This design was run with modified .lib files in place of the original ASAP7 PDK's. Gate delays, capacitances and power were changed (see the excerpt below), so these are not the results of the original ASAP7. The PDK's .lef, .gds and wire RC files are unchanged.

## src/rtl/traffic_phase_ctrl.sv

```systemverilog
// Fixed-cycle six-movement traffic phase controller: GREEN -> YELLOW -> CLEAR per
// movement, stepped by a 1 s tick derived from sys_clk, with a freeze input.
module traffic_phase_ctrl #(
    parameter int CLK_DIV      = 50_000_000,
    parameter int YELLOW_TIME  = 3,
    parameter int ALL_RED_TIME = 1
) (
    input  logic       sys_clk,
    input  logic       sys_rst,
    input  logic [5:0] ew_left_time,
    input  logic [5:0] ew_stra_time,
    input  logic [5:0] ew_right_time,
    input  logic [5:0] sn_left_time,
    input  logic [5:0] sn_stra_time,
    input  logic [5:0] sn_right_time,
    input  logic       hold,
    output logic [5:0] green,
    output logic [5:0] yellow,
    output logic [5:0] red,
    output logic [5:0] countdown,
    output logic [2:0] phase,
    output logic       phase_start
);

    localparam int PRE_W = $clog2(CLK_DIV);

    typedef enum logic [1:0] {
        ST_GREEN  = 2'd0,
        ST_YELLOW = 2'd1,
        ST_CLEAR  = 2'd2
    } state_t;

    state_t           state_q, state_d;
    logic [PRE_W-1:0] pre_q, pre_d;
    logic [2:0]       phase_q, phase_d;
    logic [2:0]       phase_nx;
    logic [5:0]       cnt_q, cnt_d;
    logic [5:0]       green_time;
    logic [5:0]       mask;
    logic             pstart_q, pstart_d;
    logic             tick;

    always_ff @(posedge sys_clk) begin
        if (sys_rst) begin
            pre_q    <= '0;
            state_q  <= ST_CLEAR;
            phase_q  <= 3'd5;
            cnt_q    <= 6'(ALL_RED_TIME);
            pstart_q <= 1'b0;
        end else begin
            pre_q    <= pre_d;
            state_q  <= state_d;
            phase_q  <= phase_d;
            cnt_q    <= cnt_d;
            pstart_q <= pstart_d;
        end
    end

    always_comb begin
        tick       = 1'b0;
        pre_d      = pre_q;
        state_d    = state_q;
        phase_d    = phase_q;
        cnt_d      = cnt_q;
        pstart_d   = 1'b0;
        phase_nx   = (phase_q == 3'd5) ? 3'd0 : phase_q + 3'd1;
        green_time = sn_right_time;

        // Prescaler is frozen entirely while hold is high, so timing resumes exactly.
        if (!hold) begin
            if (pre_q == PRE_W'(CLK_DIV - 1)) begin
                pre_d = '0;
                tick  = 1'b1;
            end else begin
                pre_d = pre_q + PRE_W'(1);
            end
        end

        case (phase_nx)
            3'd0:    green_time = ew_left_time;
            3'd1:    green_time = ew_stra_time;
            3'd2:    green_time = ew_right_time;
            3'd3:    green_time = sn_left_time;
            3'd4:    green_time = sn_stra_time;
            default: green_time = sn_right_time;
        endcase

        if (tick) begin
            if (cnt_q > 6'd1) begin
                cnt_d = cnt_q - 6'd1;
            end else begin
                case (state_q)
                    ST_GREEN: begin
                        state_d = ST_YELLOW;
                        cnt_d   = 6'(YELLOW_TIME);
                    end
                    ST_YELLOW: begin
                        state_d = ST_CLEAR;
                        cnt_d   = 6'(ALL_RED_TIME);
                    end
                    default: begin
                        // A zero green time still yields one tick so cnt never reaches 0.
                        state_d  = ST_GREEN;
                        phase_d  = phase_nx;
                        cnt_d    = (green_time == 6'd0) ? 6'd1 : green_time;
                        pstart_d = 1'b1;
                    end
                endcase
            end
        end

        // Lamp outputs decode only registered state; bit 5 is movement 0.
        mask   = 6'b100000 >> phase_q;
        green  = 6'h00;
        yellow = 6'h00;
        red    = 6'h3F;
        case (state_q)
            ST_GREEN: begin
                green = mask;
                red   = ~mask;
            end
            ST_YELLOW: begin
                yellow = mask;
                red    = ~mask;
            end
            default: ;
        endcase
    end

    assign countdown   = cnt_q;
    assign phase       = phase_q;
    assign phase_start = pstart_q;

endmodule

```

## config.mk

```make
export PLATFORM = asap7
export DESIGN_NAME = traffic_phase_ctrl
export DESIGN_NICKNAME = d
export VERILOG_FILES = /design/src/rtl/traffic_phase_ctrl.sv
export SDC_FILE = /design/constraint.sdc
export NUM_CORES = 1
export LEC_CHECK = 0
export ABC_AREA = 1
export BC_NLDM_LIB_FILES = /design/modified/asap7sc7p5t_AO_RVT_FF_nldm_211120.lib /design/modified/asap7sc7p5t_INVBUF_RVT_FF_nldm_220122.lib /design/modified/asap7sc7p5t_OA_RVT_FF_nldm_211120.lib /design/modified/asap7sc7p5t_SIMPLE_RVT_FF_nldm_211120.lib /design/modified/asap7sc7p5t_SEQ_RVT_FF_nldm_220123.lib
export BUFFER_PORTS_ARGS = -buffer_cell BUFx2_ASAP7_75t_R
export CORE_MARGIN = 1
export CORE_UTILIZATION = 40
export CORNER = BC
export CTS_BUF_LIST = BUFx4_ASAP7_75t_R
export CTS_CLUSTER_SIZE = 24
export DETAILED_ROUTE_END_ITERATION = 7
export HOLD_SLACK_MARGIN = 5.0
export PLACE_DENSITY_LB_ADDON = 0.15
export SYNTH_ARGS = -nofsm -noshare
export SYNTH_HDL_FRONTEND = slang
export SYNTH_SLANG_ARGS = --single-unit
```

## constraint.sdc

```tcl
# times in ps, capacitances in fF
create_clock -name sys_clk -period 240 [get_ports sys_clk]
set_input_delay 24 -clock sys_clk [delete_from_list [all_inputs] [get_ports sys_clk]]
set_output_delay 24 -clock sys_clk [all_outputs]
set_load 2 [all_outputs]
```

## asap7_excerpts/config.mk

```make
# From asap7/config.mk (excerpt)
# A value set with ?= is a default, which the design's own settings replace.
export DONT_USE_CELLS          = *x1p*_ASAP7* *xp*_ASAP7*
export DONT_USE_CELLS          += SDF* ICG*
export PLACE_DENSITY ?= 0.60
export MIN_ROUTING_LAYER       ?= M2
export MIN_CLK_ROUTING_LAYER   ?= M4
export MAX_ROUTING_LAYER       ?= M7
```

## asap7_excerpts/tech.lef

```lef
# From asap7/lef/asap7_tech_1x_201209.lef (excerpt)
LAYER M2
  TYPE ROUTING ;
  DIRECTION HORIZONTAL ;
  WIDTH 0.018 ;
  PITCH 0.045 0.036 ;
END M2
LAYER M3
  TYPE ROUTING ;
  DIRECTION VERTICAL ;
  PITCH 0.036 ;
  WIDTH 0.018 ;
END M3
LAYER M4
  TYPE ROUTING ;
  DIRECTION HORIZONTAL ;
  PITCH 0.048 ;
  WIDTH 0.024 ;
END M4
LAYER M5
  TYPE ROUTING ;
  DIRECTION VERTICAL ;
  PITCH 0.048 ;
  WIDTH 0.024 ;
END M5
LAYER M6
  TYPE ROUTING ;
  DIRECTION HORIZONTAL ;
  PITCH 0.064 ;
  WIDTH 0.032 ;
END M6
LAYER M7
  TYPE ROUTING ;
  DIRECTION VERTICAL ;
  PITCH 0.064 ;
  WIDTH 0.032 ;
  TYPE ROUTING ;
  DIRECTION VERTICAL ;
END M7
# From asap7/lef/asap7sc7p5t_28_R_1x_220121a.lef (excerpt)
SITE asap7sc7p5t
  CLASS CORE ;
  SIZE 0.054 BY 0.270 ;
END asap7sc7p5t
```

## asap7_excerpts/setRC.tcl

```tcl
# From asap7/setRC.tcl (excerpt)
# Resistance in kohm and capacitance in fF, per um of wire. Final timing uses extracted values instead.
set_layer_rc -layer M2 -resistance 4.62311E-02 -capacitance 1.84542E-01
set_layer_rc -layer M3 -resistance 3.63251E-02 -capacitance 1.53955E-01
set_layer_rc -layer M4 -resistance 2.03083E-02 -capacitance 1.89434E-01
set_layer_rc -layer M5 -resistance 1.93005E-02 -capacitance 1.71593E-01
set_layer_rc -layer M6 -resistance 1.18619E-02 -capacitance 1.76146E-01
set_layer_rc -layer M7 -resistance 1.25311E-02 -capacitance 1.47030E-01
set_wire_rc -signal -resistance 3.23151E-02 -capacitance 1.73323E-01
set_wire_rc -clock -resistance 5.13971E-02 -capacitance 1.44549E-01
```

## asap7_excerpts/modified/cells.lib

```liberty
/* Modified .lib (not the original ASAP7 values) */
/* An excerpt, not the whole library; the values are the modified ones that the flow read. Cells:
   for some kinds of gate, the type with the most instances after synthesis (run 1). It also covers
   part of the worst setup path after synthesis (run 1). Delay tables are given for some arcs of
   that path, cut to the rows and columns near its slews and loads. Further tables are examples,
   with their first few index points only. Units and nominal conditions, the same in each file, are
   given once. Everything else is left out. */
/* /design/modified/asap7sc7p5t_AO_RVT_FF_nldm_211120.lib (modified) */
library (asap7sc7p5t_AO_RVT_FF_nldm_211120) {
  delay_model : table_lookup;
  capacitive_load_unit (1,ff);
  leakage_power_unit : "1pW";
  time_unit : "1ps";
  voltage_unit : "1V";
  nom_voltage : 0.77;
  lu_table_template (delay_template_7x7_x1) {
    variable_1 : input_net_transition;
    variable_2 : total_output_net_capacitance;
  }
  cell (AOI21x1_ASAP7_75t_R) {
    area : 0.11664;
    leakage_power () {
      value : 42.0122;
    }
    pin (Y) {
      direction : output;
      function : "(!A1 * !B) + (!A2 * !B)";
      timing () {
        related_pin : "A1";
        timing_sense : negative_unate;
        timing_type : combinational;
        cell_rise (delay_template_7x7_x1) {
          index_1 ("5, 10, 20");
          index_2 ("0.36, 0.72");
          values ( \
            "5.43101, 6.37398", \
            "6.2866, 7.33489", \
            "7.45719, 8.66425" \
          );
        }
      }
    }
    pin (A1) {
      direction : input;
      capacitance : 1.30178;
    }
    pin (A2) {
      direction : input;
      capacitance : 1.14426;
    }
    pin (B) {
      direction : input;
      capacitance : 1.3037;
    }
  }
}
/* /design/modified/asap7sc7p5t_INVBUF_RVT_FF_nldm_220122.lib (modified) */
library (asap7sc7p5t_INVBUF_RVT_FF_nldm_211120) {
  lu_table_template (delay_template_7x7_x1) {
    variable_1 : input_net_transition;
    variable_2 : total_output_net_capacitance;
  }
  power_lut_template (power_template_7x7_x1) {
    variable_1 : input_transition_time;
    variable_2 : total_output_net_capacitance;
  }
  cell (BUFx2_ASAP7_75t_R) {
    area : 0.0729;
    leakage_power () {
      value : 50.4476;
    }
    pin (Y) {
      direction : output;
      function : "A";
      timing () {
        related_pin : "A";
        timing_sense : positive_unate;
        timing_type : combinational;
        cell_rise (delay_template_7x7_x1) {
          index_1 ("5, 10, 20");
          index_2 ("1.44, 2.88, 5.76");
          values ( \
            "12.3197, 14.54, 18.477", \
            "13.8, 16.0146, 19.9541", \
            "16.4234, 18.6242, 22.5537" \
          );
        }
      }
    }
    pin (A) {
      direction : input;
      capacitance : 0.600124;
    }
  }
  cell (INVx1_ASAP7_75t_R) {
    area : 0.04374;
    leakage_power () {
      value : 19.5697;
    }
    pin (Y) {
      direction : output;
      function : "!A";
      timing () {
        related_pin : "A";
        timing_sense : negative_unate;
        timing_type : combinational;
        cell_rise (delay_template_7x7_x1) {
          index_1 ("5, 10");
          index_2 ("0.72, 1.44");
          values ( \
            "4.42733, 6.11076", \
            "5.68724, 7.54427" \
          );
        }
      }
      internal_power () {
        related_pin : "A";
        rise_power (power_template_7x7_x1) {
          index_1 ("5, 10");
          index_2 ("0.72, 1.44, 2.88");
          values ( \
            "0.0858627, 0.0884307, 0.0905377", \
            "0.0826711, 0.0842166, 0.0857808" \
          );
        }
      }
    }
    pin (A) {
      direction : input;
      capacitance : 0.738413;
    }
  }
}
/* /design/modified/asap7sc7p5t_OA_RVT_FF_nldm_211120.lib (modified) */
library (asap7sc7p5t_OA_RVT_FF_nldm_211120) {
  lu_table_template (delay_template_7x7_x1) {
    variable_1 : input_net_transition;
    variable_2 : total_output_net_capacitance;
  }
  cell (OAI21x1_ASAP7_75t_R) {
    area : 0.11664;
    leakage_power () {
      value : 76.0069;
    }
    pin (Y) {
      direction : output;
      function : "(!A1 * !A2) + (!B)";
      timing () {
        related_pin : "A1";
        timing_sense : negative_unate;
        timing_type : combinational;
        cell_rise (delay_template_7x7_x1) {
          index_1 ("5, 10");
          index_2 ("0.72, 1.44");
          values ( \
            "8.23403, 10.3032", \
            "9.85988, 11.8966" \
          );
        }
      }
    }
    pin (A1) {
      direction : input;
      capacitance : 1.5738;
    }
    pin (A2) {
      direction : input;
      capacitance : 1.37023;
    }
    pin (B) {
      direction : input;
      capacitance : 1.75119;
    }
  }
}
/* /design/modified/asap7sc7p5t_SIMPLE_RVT_FF_nldm_211120.lib (modified) */
library (asap7sc7p5t_SIMPLE_RVT_FF_nldm_250407) {
  lu_table_template (delay_template_7x7) {
    variable_1 : input_net_transition;
    variable_2 : total_output_net_capacitance;
  }
  power_lut_template (power_template_7x7) {
    variable_1 : input_transition_time;
    variable_2 : total_output_net_capacitance;
  }
  cell (AND3x1_ASAP7_75t_R) {
    area : 0.08748;
    cell_leakage_power : 35.4653;
    leakage_power () {
      value : 35.4653;
    }
    pin (Y) {
      direction : output;
      function : "(A * B * C)";
      timing () {
        related_pin : "A";
        timing_sense : positive_unate;
        timing_type : combinational;
        cell_fall (delay_template_7x7) {
          index_1 ("10, 20, 40");
          index_2 ("1.44, 2.88, 5.76, 11.52");
          values ( \
            "12.2675, 15.387, 21.3769, 33.2476", \
            "14.4736, 17.6464, 23.6579, 35.5413", \
            "17.4458, 20.6881, 26.7414, 38.6605" \
          );
        }
      }
    }
    pin (A) {
      direction : input;
      capacitance : 0.705588;
    }
    pin (B) {
      direction : input;
      capacitance : 0.661443;
    }
    pin (C) {
      direction : input;
      capacitance : 0.69705;
    }
  }
  cell (NAND2x1_ASAP7_75t_R) {
    area : 0.08748;
    cell_leakage_power : 46.7346;
    leakage_power () {
      value : 46.7346;
    }
    pin (Y) {
      direction : output;
      function : "(!A) + (!B)";
      timing () {
        related_pin : "A";
        timing_sense : negative_unate;
        timing_type : combinational;
        cell_rise (delay_template_7x7) {
          index_1 ("5, 10, 20, 40");
          index_2 ("0.72, 1.44");
          values ( \
            "6.4366, 8.09848", \
            "7.797, 9.46881", \
            "10.2043, 12.1934", \
            "13.6888, 16.2453" \
          );
        }
      }
      timing () {
        related_pin : "B";
        timing_sense : negative_unate;
        timing_type : combinational;
        cell_fall (delay_template_7x7) {
          index_1 ("10, 20");
          index_2 ("0.72, 1.44, 2.88");
          values ( \
            "5.15812, 6.67889, 9.18511", \
            "6.24697, 8.2657, 11.4738" \
          );
        }
      }
      internal_power () {
        related_pin : "B";
        rise_power (power_template_7x7) {
          index_1 ("5, 10, 20");
          index_2 ("0.72, 1.44, 2.88");
          values ( \
            "0.220143, 0.240688, 0.259485", \
            "0.200784, 0.218608, 0.23934", \
            "0.193939, 0.204603, 0.218908" \
          );
        }
      }
    }
    pin (A) {
      direction : input;
      capacitance : 1.21925;
    }
    pin (B) {
      direction : input;
      capacitance : 1.22102;
    }
  }
  cell (NAND3x1_ASAP7_75t_R) {
    area : 0.16038;
    pin (Y) {
      direction : output;
      function : "(!A) + (!B) + (!C)";
      timing () {
        related_pin : "A";
        timing_sense : negative_unate;
        timing_type : combinational;
        cell_rise (delay_template_7x7) {
          index_1 ("5, 10");
          index_2 ("2.88, 5.76, 11.52");
          values ( \
            "11.0941, 17.569, 30.2373", \
            "12.3813, 18.913, 31.6465" \
          );
        }
      }
    }
    pin (A) {
      direction : input;
      capacitance : 1.60537;
    }
    pin (B) {
      direction : input;
      capacitance : 1.56161;
    }
    pin (C) {
      direction : input;
      capacitance : 1.50675;
    }
  }
  cell (NOR2x1_ASAP7_75t_R) {
    area : 0.08748;
    cell_leakage_power : 25.6888;
    leakage_power () {
      value : 25.6888;
    }
    pin (Y) {
      direction : output;
      function : "(!A * !B)";
      timing () {
        related_pin : "A";
        timing_sense : negative_unate;
        timing_type : combinational;
        cell_fall (delay_template_7x7) {
          index_1 ("20, 40");
          index_2 ("1.44, 2.88");
          values ( \
            "16.1855, 20.936", \
            "20.9159, 27.0898" \
          );
        }
      }
    }
    pin (A) {
      direction : input;
      capacitance : 1.47074;
    }
    pin (B) {
      direction : input;
      capacitance : 1.49066;
    }
  }
  cell (OR4x1_ASAP7_75t_R) {
    area : 0.10206;
    cell_leakage_power : 51.9005;
    leakage_power () {
      value : 51.9005;
    }
    pin (Y) {
      direction : output;
      function : "(A) + (B) + (C) + (D)";
      timing () {
        related_pin : "A";
        timing_sense : positive_unate;
        timing_type : combinational;
        cell_rise (delay_template_7x7) {
          index_1 ("5, 10");
          index_2 ("0.72, 1.44, 2.88");
          values ( \
            "9.96841, 12.0266, 15.8866", \
            "11.3927, 13.4534, 17.3247" \
          );
        }
      }
    }
    pin (A) {
      direction : input;
      capacitance : 0.742331;
    }
    pin (B) {
      direction : input;
      capacitance : 0.693419;
    }
    pin (C) {
      direction : input;
      capacitance : 0.691937;
    }
    pin (D) {
      direction : input;
      capacitance : 0.712401;
    }
  }
}
/* /design/modified/asap7sc7p5t_SEQ_RVT_FF_nldm_220123.lib (modified) */
library (asap7sc7p5t_SEQ_RVT_FF_nldm_220123) {
  lu_table_template (delay_template_7x7) {
    variable_1 : input_net_transition;
    variable_2 : total_output_net_capacitance;
  }
  power_lut_template (passive_power_template_7x1) {
    variable_1 : input_transition_time;
  }
  cell (DFFHQNx1_ASAP7_75t_R) {
    area : 0.2916;
    leakage_power () {
      value : 81.3769;
    }
    pin (QN) {
      direction : output;
      function : "IQN";
      timing () {
        related_pin : "CLK";
        timing_sense : non_unate;
        timing_type : rising_edge;
        cell_rise (delay_template_7x7) {
          index_1 ("5, 10");
          index_2 ("2.88, 5.76");
          values ( \
            "44.6595, 54.232", \
            "46.2758, 55.8698" \
          );
        }
      }
    }
    pin (CLK) {
      direction : input;
      capacitance : 0.725594;
      internal_power () {
        when : "(!D * !QN)";
        fall_power (passive_power_template_7x1) {
          index_1 ("5, 10");
          values ( \
            "0.642345, 0.63716" \
          );
        }
      }
    }
    pin (D) {
      direction : input;
      capacitance : 0.863676;
    }
    ff (IQN,IQNN) {
      clocked_on : "CLK";
      next_state : "!D";
    }
  }
}
```

Results with the modified .lib:
Use of the excerpt's cells after synthesis (run 1)
Instances and area
  INVx1: count 85, area of all instances 3.718 µm²
  NAND2x1: count 67, area of all instances 5.861 µm²
  AND3x1: count 39, area of all instances 3.412 µm²
  DFFHQNx1: count 38, area of all instances 11.081 µm²
  NAND3x1: count 33, area of all instances 5.293 µm²
  AOI21x1: count 21, area of all instances 2.449 µm²
  NOR2x1: count 17, area of all instances 1.487 µm²
  OAI21x1: count 14, area of all instances 1.633 µm²
  BUFx2: count 10, area of all instances 0.729 µm²
  OR4x1: count 3, area of all instances 0.306 µm²
  types not in the excerpt (21): count 79, area of all instances 8.034 µm²
  total: count 406, area of all instances 44.002 µm²

Cell delays on the worst setup path before layout (run 1)
OpenSTA, ideal clock, no wires.
Launch
  path type: reg-to-reg
  clock arrival at the launching flip-flop: 0.0 ps
Arcs
  DFFHQNx1: arc CLK -> QN, edge in and out rise -> rise, input transition 0.0 ps, fanout 3, output load 4.07 fF, cell delay 47.0 ps, output arrival 47.0 ps
  NOR2x1: arc A -> Y, edge in and out rise -> fall, input transition 34.1 ps, fanout 3, output load 2.01 fF, cell delay 21.8 ps, output arrival 68.8 ps
  AND3x1: arc A -> Y, edge in and out fall -> fall, input transition 24.8 ps, fanout 3, output load 2.63 fF, cell delay 17.8 ps, output arrival 86.6 ps
  AND3x1: arc A -> Y, edge in and out fall -> fall, input transition 13.6 ps, fanout 3, output load 3.85 fF, cell delay 18.2 ps, output arrival 104.9 ps
  NAND2x1: arc A -> Y, edge in and out fall -> rise, input transition 18.6 ps, fanout 1, output load 0.74 fF, cell delay 9.9 ps, output arrival 114.8 ps
  INVx1: arc A -> Y, edge in and out rise -> fall, input transition 10.4 ps, fanout 1, output load 1.61 fF, cell delay 7.2 ps, output arrival 122.0 ps
  NAND3x1: arc A -> Y, edge in and out fall -> rise, input transition 9.0 ps, fanout 5, output load 5.66 fF, cell delay 18.4 ps, output arrival 140.4 ps
  INVx1: arc A -> Y, edge in and out rise -> fall, input transition 36.2 ps, fanout 3, output load 3.62 fF, cell delay 17.2 ps, output arrival 157.6 ps
  NAND2x1: arc A -> Y, edge in and out fall -> rise, input transition 21.8 ps, fanout 1, output load 1.22 fF, cell delay 11.9 ps, output arrival 169.6 ps
  NAND2x1: arc B -> Y, edge in and out rise -> fall, input transition 13.1 ps, fanout 1, output load 0.74 fF, cell delay 5.5 ps, output arrival 175.1 ps
  INVx1: arc A -> Y, edge in and out fall -> rise, input transition 6.8 ps, fanout 1, output load 0.86 fF, cell delay 5.2 ps, output arrival 180.3 ps
At the end point
  data arrival time: 180.3 ps
  required time: 224.2 ps
  setup slack: 43.9 ps

Results with the modified .lib:
==> results of run 1 <==
Yosys cell counts, types with 3 or more instances:
| master | number | area share [%] |
|---|---|---|
| OA21x2 | 5 | 1.2 |
| AND5x1 | 3 | 0.80 |
| OR4x1 | 3 | 0.70 |
| OAI21x1 | 14 | 3.7 |
| AND4x1 | 4 | 0.93 |
| AOI21x1 | 21 | 5.6 |
| AND2x2 | 15 | 3.0 |
| AND3x1 | 39 | 7.8 |
| BUFx3 | 3 | 0.60 |
| AO21x1 | 21 | 4.2 |
| NOR2x1 | 17 | 3.4 |
| BUFx2 | 10 | 1.7 |
| NAND2x2 | 3 | 0.99 |
| INVx1 | 85 | 8.4 |
| INVx2 | 6 | 0.80 |
| NAND2x1 | 67 | 13 |
| DFFHQNx1 | 38 | 25 |
| NAND3x1 | 33 | 12 |
worst max-delay path, delay by kind of cell (launching register included):
kind                   cells  cell delay, ps
flip-flops                 1              61
AND/OR/NAND/NOR            2              39
buffers and inverters      4              59
path summary, 6_finish.rpt:
check                                   end  slack [ps]                    from  cells past startpoint
setup / recovery                   green[2]          12   phase[1]$_SDFFE_PP0P_                      6
hold reg to reg      pre_q[19]$_SDFFE_PP0N_          38  pre_q[19]$_SDFFE_PP0N_                      1
setup reg to reg     pre_q[11]$_SDFFE_PP0N_          22   pre_q[0]$_SDFFE_PP0N_                     10
hold / removal    countdown[5]$_SDFFE_PP0P_          10        sn_right_time[5]                      5
logic make-up after synthesis:
group	Yosys count
simple gates	194
compound gates	66
buf+inv	108
flops	38
metrics by stage:
| stage | worst slack, ps | cells | area (um2) |
|---|---|---|---|
| 2_1_floorplan | 43.9 | 406 | 44.0 |
| 3_3_place_gp | 27.1 | 542 | 50.6 |
| 3_5_place_dp | 25.0 | 542 | 50.6 |
| 4_1_cts | 4.91 | 552 | 51.5 |
| 5_1_grt | 5.96 | 552 | 51.5 |
| 6_report | 12.4 | 552 | 51.5 |
power groups by stage:
| stage | Combinational [W] | Sequential (W) | Clock [W] |
|---|---|---|---|
| after floorplan | 0.0000249 | 0.000219 | 0 |
| after global placement | 0.0000417 | 0.000219 | 0 |
| after detailed placement | 0.0000417 | 0.000219 | 0 |
| after CTS | 0.0000425 | 0.000211 | 0.000153 |
| after global routing | 0.0000441 | 0.000211 | 0.000161 |
| final | 0.0000420 | 0.000211 | 0.000151 |
final cells by class:
class                   count  share of cell area (%)
clock inverters             3                   0.453
well taps                  76                    4.30
flip-flops and latches     38                    21.5
repair buffers             77                    11.3
multi-input cells         260                    53.2
inverters                  93                    8.27
clock buffers               5                   0.991
state kept, by name, summed over array words and instances (netlist names):
name         cells
phase_start      1
state_q          2
countdown        6
phase            3
pre_q           26
layer usage:
metal	global-route usage [%]	share of wire [%]	vias to the layer above
M7	0	0	-
M6	0	0	0
M5	2.19	3.6	0
M4	1.86	7.4	41
M3	14.4	48	143
M2	16.4	41	1718
M1	-	-	1425
what timing repair did:
action,4_1_cts,5_1_grt
setup endpoints to repair,0,1
endpoints found under the hold margin,3,0
hold buffers,2,0
gates resized for setup,0,1
==> flow_summary.yaml, run 1 <==
drt:
  first_pass_iters: 5
  wl_per_cell_um: 1.61
  drtIter0Drc: 39
  via_per_inst: 6.03
  wl_m3_um: 422
  post-route-drc-count: 0
  num_vias: 3327
  wl_m4_um: 66
  antenna_left: 0
  wl_m2_um: 365
  drt-total-wl_um: 886
yosys:
  synthAdderAreaFrac_pct: 0
  syn_area_per_cell_um2: 0.108
  synth_comb_area_leader: "simple AND/OR/NAND/NOR gates"
  yosys_warnings: 1
  synth-seq-cells: 38
  synth-compound-area-share_pct: 16.4
  syn_area_um2: 44.0
  ys_types: 31
  synth_cells: 406
  ys.flop_type: "DFFHQNx1"
  yosys.area_share.simple_pct: 45.8
  async_reset_ff_share_pct: 0
  synth_fp_nets: 445
  ys_seq_area_share_pct: 25.2
  synth_xor_area_share_pct: 0
critical_path:
  worst_ep_required_time_ps: 216
  crit_path_start_kind: "register"
  cpPeakStageDelay_ps: 61
  cp_max_fo: 9
  cp_cell_sequence: "INVx3, AND3x1, BUFx3, NAND2x1, INVx1, BUFx2"
  crit_slowest_cell: "DFFHQNx1"
  cp.arrival_ps: 204
  end_kind: "primary output"
  worstSetupPathType: "register to primary output"
clocking:
  cts.clk_slew.worst_paths_ps: 20
  cts_root_buf: "BUFx4"
  htree_levels: 2
  cts.sinks: 38
  cts_setup_buffers: 0
  clk_latency_ps: 43
  cts_buffer_depth: 2
  cts_tree: "done"
  cts_made_buffers: 5
place:
  place.gp.congestion: 0.527
  dp_hpwl_um: 729
  portBuffers: 66
floorplanning:
  start_util_pct: 41.2
  pin_count: 67
  rows: 38
  core_um2: 107
  dieWidth_um: 12.5
  dieArea_um2: 156
  die_h_um: 12.5
power:
  intPower_w: 0.000264
  seqPwrFrac_pct: 52.3
  p_leak_nw: 19.8
  power.density_mw_per_mm2: 7830
  power_w: 0.000403
  ir_drop_uv: 2680
  power_switching_w: 0.000139
  comb_power_share_pct: 10.4
  pwr-share-clk_pct: 37.3
  switching_share_pct: 34.5
worst_hold_path:
  worstHoldPathType: "input pin to register"
timing:
  whs_ps: 9.56
  timing.fmax_mhz: 4390
  slew_headroom_pct: 82.4
  rsz0062_at_grt: "no"
  fin_crit_ps: 228
  hold_violations: 0
  fin_crit_sh_pct: 94.8
  worstMarginPinSlew_ps: 56.3
  fin_skew_ps: 3.44
  setup_viol: 0
  final_max_slew_viol_count: 0
  setup_tns_ps: 0
cells_and_area:
  seq_area_um2: 11.1
  drive_gt1_share_pct: 26.3
  diodes: 0
  syn_to_final_growth_pct: 17.0
  nNetsFinal: 514
  fin_util_pct: 48.2
  final_common_cell: "INVx1"
  multi_input_area_um2: 27.4
  mostFrequentLayoutCells: "INVx1 (85), BUFx2 (68), NAND2x1 (67)"
  n_fill_cell: 616
grt:
  grt_usage_pct: 7.17
  grt_max_degree: 22
  grt_pass1_wl_um: 1460
  first_global_vias: 3301
  grt_overflow_total: 0
flow_run:
  maxCapViolations: 0
status:
  status: "finished, final reports clean"
(Power assumes the default switching activity.)
==> run 2, diff against run 1 <==
--- a/config.mk
+++ b/config.mk
@@ -8,6 +8,9 @@
 export ABC_AREA = 1
 export BC_NLDM_LIB_FILES = /design/modified/asap7sc7p5t_AO_RVT_FF_nldm_211120.lib /design/modified/asap7sc7p5t_INVBUF_RVT_FF_nldm_220122.lib /design/modified/asap7sc7p5t_OA_RVT_FF_nldm_211120.lib /design/modified/asap7sc7p5t_SIMPLE_RVT_FF_nldm_211120.lib /design/modified/asap7sc7p5t_SEQ_RVT_FF_nldm_220123.lib
 export BUFFER_PORTS_ARGS = -buffer_cell BUFx2_ASAP7_75t_R
+export CAP_MARGIN = 10
+export CELL_PAD_IN_SITES_DETAIL_PLACEMENT = 1
+export CELL_PAD_IN_SITES_GLOBAL_PLACEMENT = 1
 export CORE_MARGIN = 1
 export CORE_UTILIZATION = 40
 export CORNER = BC
@@ -16,6 +19,7 @@
 export DETAILED_ROUTE_END_ITERATION = 7
 export HOLD_SLACK_MARGIN = 5.0
 export PLACE_DENSITY_LB_ADDON = 0.15
+export SETUP_SLACK_MARGIN = 2.0
 export SYNTH_ARGS = -nofsm -noshare
 export SYNTH_HDL_FRONTEND = slang
 export SYNTH_SLANG_ARGS = --single-unit
Results with the modified .lib:
==> run 2 against run 1 <==
  * Register-to-register slack hardly changed
  * Sequential power about the same
  * Die area is the same
  * Clock power increased by 8%
  * Via count increased by 2.7%
  * Highest routed layer unchanged
  * Worst setup slack got worse by 2.2 ps
  * Global-route usage increased by 0.97 points
  * Combinational power is essentially flat
  * Clock skew down 0.070 ps
==> flow_summary.yaml, run 2 (same netlist as run 1, synthesis figures left out) <==
power:
  ir_drop_uv: 2800
  power.density_mw_per_mm2: 8030
  p_leak_nw: 19.8
  power_w: 0.000416
timing:
  fin_crit_ps: 230
  slew_headroom_pct: 75.3
  timing.fmax_mhz: 4350
  rsz0062_at_grt: "no"
  fin_crit_sh_pct: 95.8
  hold_violations: 0
  setup_tns_ps: 0
  final_max_slew_viol_count: 0
  whs_ps: 7.05
  worstMarginPinSlew_ps: 79.0
  setup_viol: 0
  fin_skew_ps: 3.37
clocking:
  cts.clk_slew.worst_paths_ps: 23
  cts.sinks: 38
  cts_made_buffers: 5
  cts_buffer_depth: 2
  cts_tree: "done"
  cts_root_buf: "BUFx4"
  clk_latency_ps: 44
  htree_levels: 2
critical_path:
  worstSetupPathType: "register to primary output"
  cp.arrival_ps: 206
  cp_max_fo: 9
  end_kind: "primary output"
  rrSetupSlack_ps: 23
  crit_path_start_kind: "register"
  worst_ep_required_time_ps: 216
cells_and_area:
  drive_gt1_share_pct: 26.5
  syn_to_final_growth_pct: 17.6
  fin_cells: 552
  regMostFlops: "pre_q"
  nNetsFinal: 514
  diodes: 0
  n_fill_cell: 817
  final_common_cell: "INVx1"
  mostFrequentLayoutCells: "INVx1 (84), NAND2x1 (67), BUFx2 (67)"
  largest_reg_flops: 26
drt:
  first_pass_iters: 3
  wl_per_cell_um: 1.78
  via_per_inst: 6.19
  drt-total-wl_um: 983
  post-route-drc-count: 0
  antenna_left: 0
  num_vias: 3417
  drtIter0Drc: 65
grt:
  grt_usage_pct: 8.14
  grt_max_degree: 20
  grt_pass1_wl_um: 1630
  first_global_vias: 3570
  grt_overflow_total: 0
floorplanning:
  die_h_um: 12.5
  core_um2: 107
  dieWidth_um: 12.5
  rows: 38
  pin_count: 67
  dieArea_um2: 156
  start_util_pct: 41.2
place:
  place.gp.congestion: 0.546
  dp_cells: 543
  dp_hpwl_um: 826
  portBuffers: 66
worst_hold_path:
  worstHoldPathType: "input pin to register"
flow_run:
  maxCapViolations: 0
status:
  status: "finished, final reports clean"
-- run 2: per-stage QoR --
step	utilization [%]	setup slack (ps)	cell area, um2
3_3_place_gp	47.3	25.8	50.6
6_report	48.4	10.1	51.7
3_5_place_dp	47.3	23.6	50.6
4_1_cts	48.4	6.24	51.7
2_1_floorplan	-	43.9	44.0
5_1_grt	48.4	2.31	51.7
-- run 2: critical path, cell delays in order (launching register included) --
cell	delay (ps)
DFFHQNx1	62
INVx3	20
AND3x1	31
BUFx3	22
NAND2x1	6
INVx1	5
BUFx2	14
-- run 2: layout make-up --
cell class / count / area, um2 / area share, %
multi-input combinational: 260 / 27.4 / 52.9
sequential: 38 / 11.1 / 21.4
timing repair buffer: 77 / 5.76 / 11.1
inverter: 93 / 4.27 / 8.26
tap: 76 / 2.22 / 4.28
clock buffer: 5 / 0.510 / 0.986
clock inverter: 3 / 0.496 / 0.958
-- run 2: what timing repair did --
action	CTS	global route
hold buffers	1	0
setup buffers	0	0
setup endpoints to repair	0	1
hold endpoints to repair	1	0
resized for setup	0	2
-- run 2: metal layers --
metal | track usage (%) | wire, um
M6 | 0 | 0
M3 | 16.1 | 469
M7 | 0 | 0
M4 | 1.83 | 50
M5 | 2.82 | 48
M2 | 18.8 | 415
-- run 2: worst paths after layout --
check / depth (start not counted) / start / end
setup / recovery: 6 / phase[1]$_SDFFE_PP0P_ / green[2]
hold / removal: 3 / sys_rst / pre_q[16]$_SDFFE_PP0N_
setup reg to reg: 10 / pre_q[0]$_SDFFE_PP0N_ / pre_q[11]$_SDFFE_PP0N_
hold reg to reg: 1 / pre_q[12]$_SDFFE_PP0N_ / pre_q[12]$_SDFFE_PP0N_
-- run 2: power breakdown --
part	internal (W)	switching [W]
sequential	0.000209	0.00000131
clock	0.0000409	0.000122
combinational	0.0000154	0.0000268
total	0.000266	0.000150
==> run 3, diff against run 2 <==
--- a/config.mk
+++ b/config.mk
@@ -12,9 +12,9 @@
 export CELL_PAD_IN_SITES_DETAIL_PLACEMENT = 1
 export CELL_PAD_IN_SITES_GLOBAL_PLACEMENT = 1
 export CORE_MARGIN = 1
-export CORE_UTILIZATION = 40
+export CORE_UTILIZATION = 39
 export CORNER = BC
-export CTS_BUF_LIST = BUFx4_ASAP7_75t_R
+export CTS_BUF_LIST = BUFx4_ASAP7_75t_R BUFx8_ASAP7_75t_R
 export CTS_CLUSTER_SIZE = 24
 export DETAILED_ROUTE_END_ITERATION = 7
 export HOLD_SLACK_MARGIN = 5.0
==> constraint.sdc (replaced) <==
# times in ps, capacitances in fF
create_clock -name sys_clk -period 200 [get_ports sys_clk]
set_input_delay 20 -clock sys_clk [delete_from_list [all_inputs] [get_ports sys_clk]]
set_output_delay 20 -clock sys_clk [all_outputs]
set_load 2 [all_outputs]
Results with the modified .lib:
==> run 3 against run 2 <==
  * Clock skew rose by 0.29 ps
  * Non-clock buffer count rose by 58
  * Core utilization rose by 4.0 points
  * Sequential power rose by 20%
  * Design area rose by 13%
  * Hold slack improved by 1.3 ps
  * Register-to-register slack got worse by 15 ps
  * Combinational power rose by 30%
  * Flip-flop and latch count did not move
  * Count of clock-buffer cells in the layout did not move
  * Worst setup slack got worse by 8.8 ps
  * Clock power rose by 19%
  * Critical path type unchanged
  * Critical endpoint is now yellow[0]
  * Largest cell class unchanged
==> flow_summary.yaml, run 3 (same netlist as run 1, synthesis figures left out) <==
floorplanning:
  start_util_pct: 39.5
  dieWidth_um: 12.6
  die_h_um: 12.6
  pin_count: 67
  rows: 39
  core_um2: 111
  dieArea_um2: 159
power:
  intPower_w: 0.000321
  pwr-share-clk_pct: 38.7
  seqPwrFrac_pct: 50.3
  power_switching_w: 0.000181
  p_leak_nw: 25.1
  power.density_mw_per_mm2: 8600
  comb_power_share_pct: 11.0
  switching_share_pct: 36.0
  ir_drop_uv: 4310
critical_path:
  r2r_cells: 11
  cp.arrival_ps: 179
  rrSetupSlack_ps: 8
  path_common_cell: "BUFx6f"
  crit_slowest_cell: "DFFHQNx2"
  reg2reg_to: "countdown[4]$_SDFFE_PP0P_"
  cp_max_fo: 5
  end_kind: "primary output"
  worstSetupPathType: "register to primary output"
  cp_cell_sequence: "BUFx6f, BUFx6f, OR4x1, INVx1, BUFx3"
  worst_ep_required_time_ps: 180
  cp-startpoint: "phase[0]$_SDFFE_PP1P_"
  cpLargestDelayFamily: "flip-flops"
  cpPeakStageDelay_ps: 58
  crit_path_start_kind: "register"
  r2r-start: "phase[0]$_SDFFE_PP1P_"
  critical_path_depth: 5
  crit_end: "yellow[0]"
  path_buf_inv: 4
timing:
  fin_skew_ps: 3.66
  final_max_slew_viol_count: 0
  setup_viol: 0
  finalWorstSetupSlack_ps: 1.30
  fin_crit_sh_pct: 99.4
  worstMarginPinSlew_ps: 44.5
  rsz0062_at_grt: "yes"
  fin_crit_ps: 199
  timing.fmax_mhz: 5030
  hold_violations: 0
  slew_headroom_pct: 86.1
  whs_ps: 8.39
  setup_tns_ps: 0
flow_run:
  maxCapViolations: 0
status:
  status: "finished, final reports clean"
drt:
  wl_m2_um: 467
  antenna_left: 0
  wl_per_cell_um: 1.77
  top_layer: "M5"
  num_vias: 3726
  wl_m3_um: 514
  drtIter0Drc: 52
  wl_m4_um: 50
  first_pass_iters: 3
  drt-total-wl_um: 1080
  post-route-drc-count: 0
  via_per_inst: 6.09
cells_and_area:
  final_common_cell: "INVx1"
  n_fill_cell: 873
  mostFrequentLayoutCells: "INVx1 (83), BUFx2 (66), NAND2x1 (63)"
  regMostFlops: "pre_q"
  fin_cells: 612
  largest_reg_flops: 26
  diodes: 0
  seq_area_um2: 11.1
  postLayoutCellArea_um2: 58.3
  multi_input_area_um2: 28.1
  drive_gt1_share_pct: 36.9
  syn_to_final_growth_pct: 32.6
  nNetsFinal: 572
grt:
  first_global_vias: 3747
  grt_pass1_wl_um: 1710
  grt_overflow_total: 0
  grt_usage_pct: 8.14
  grt_max_degree: 22
clocking:
  cts.sinks: 38
  clk_latency_ps: 44
  htree_levels: 2
  cts_root_buf: "BUFx4"
  cts_made_buffers: 5
  cts.clk_slew.worst_paths_ps: 23
  cts_buffer_depth: 2
  cts_tree: "done"
worst_hold_path:
  hold_depth: 5
  worstHoldPathType: "input pin to register"
place:
  dp_hpwl_um: 858
  portBuffers: 66
  pre_cts_ws_ps: -0.0275
  dp_cells: 579
  post_dp_cell_area_um2: 53.9
  place.gp.congestion: 0.566
[run 3: changes by cell type in the layout (fill, tap and decap cells not counted), moves of 4 or more]
cell,previous run,this run
NAND2x2,3,7
NAND2x1,67,63
AND3x1,39,35
BUFx3,10,56
BUFx6f,0,12
[run 3: how the worst min path moves through the flow]
stage / start / endpoint / slack (ps)
6_report: ew_right_time[5] / countdown[5]$_SDFFE_PP0P_ / 8
5_1_grt: ew_right_time[5] / countdown[5]$_SDFFE_PP0P_ / 9
2_1_floorplan: hold / pre_q[0]$_SDFFE_PP0N_ / 24
4_1_cts: sn_left_time[5] / countdown[5]$_SDFFE_PP0P_ / 7
3_3_place_gp: pre_q[12]$_SDFFE_PP0N_ / pre_q[12]$_SDFFE_PP0N_ / 38
3_5_place_dp: pre_q[12]$_SDFFE_PP0N_ / pre_q[12]$_SDFFE_PP0N_ / 38
[run 3: what timing repair did]
action                                  in CTS  in global routing
endpoints found under the setup margin      17                 23
pin swaps                                    2                  6
setup buffers                               11                 10
hold buffers                                 4                  0
gates resized for setup                     14                 11
endpoints found under the hold margin        3                  0
[run 3: layer usage]
metal / up-vias / global-route usage (%)
M7: - / 0
M4: 53 / 1.78
M1: 1541 / -
M3: 134 / 15.6
M6: 0 / 0
M2: 1998 / 19.3
M5: 0 / 2.98
[run 3: per-stage QoR]
stage,utilization [%],total power [W]
final,52.4,0.000502
after global routing,52.4,0.000518
after CTS,51.0,0.000506
after detailed placement,48.4,0.000317
after global placement,48.4,0.000317
after floorplan,-,0.000293
[run 3: power by group through the flow]
| stage | clock (W) | combinational, W | sequential, W |
|---|---|---|---|
| 5_1_grt | 0.000207 | 0.0000579 | 0.000253 |
| 2_1_floorplan | 0 | 0.0000298 | 0.000263 |
| 4_1_cts | 0.000198 | 0.0000553 | 0.000253 |
| 3_3_place_gp | 0 | 0.0000535 | 0.000263 |
| 6_report | 0.000194 | 0.0000550 | 0.000253 |
| 3_5_place_dp | 0 | 0.0000537 | 0.000263 |
[run 3: layout make-up]
cell class	count	share of cell area, %
Multi-Input combinational cell	260	48.1
Timing Repair Buffer	135	19.8
Sequential cell	38	19.1
Inverter	93	7.37
Tap cell	78	3.90
Clock buffer	5	0.875
Clock inverter	3	0.850
[run 3: worst min-delay path: stages]
cell and delay, ps:
BUFx2 10, INVx1 6, OAI21x1 8, OAI21x1 13, OAI21x1 7
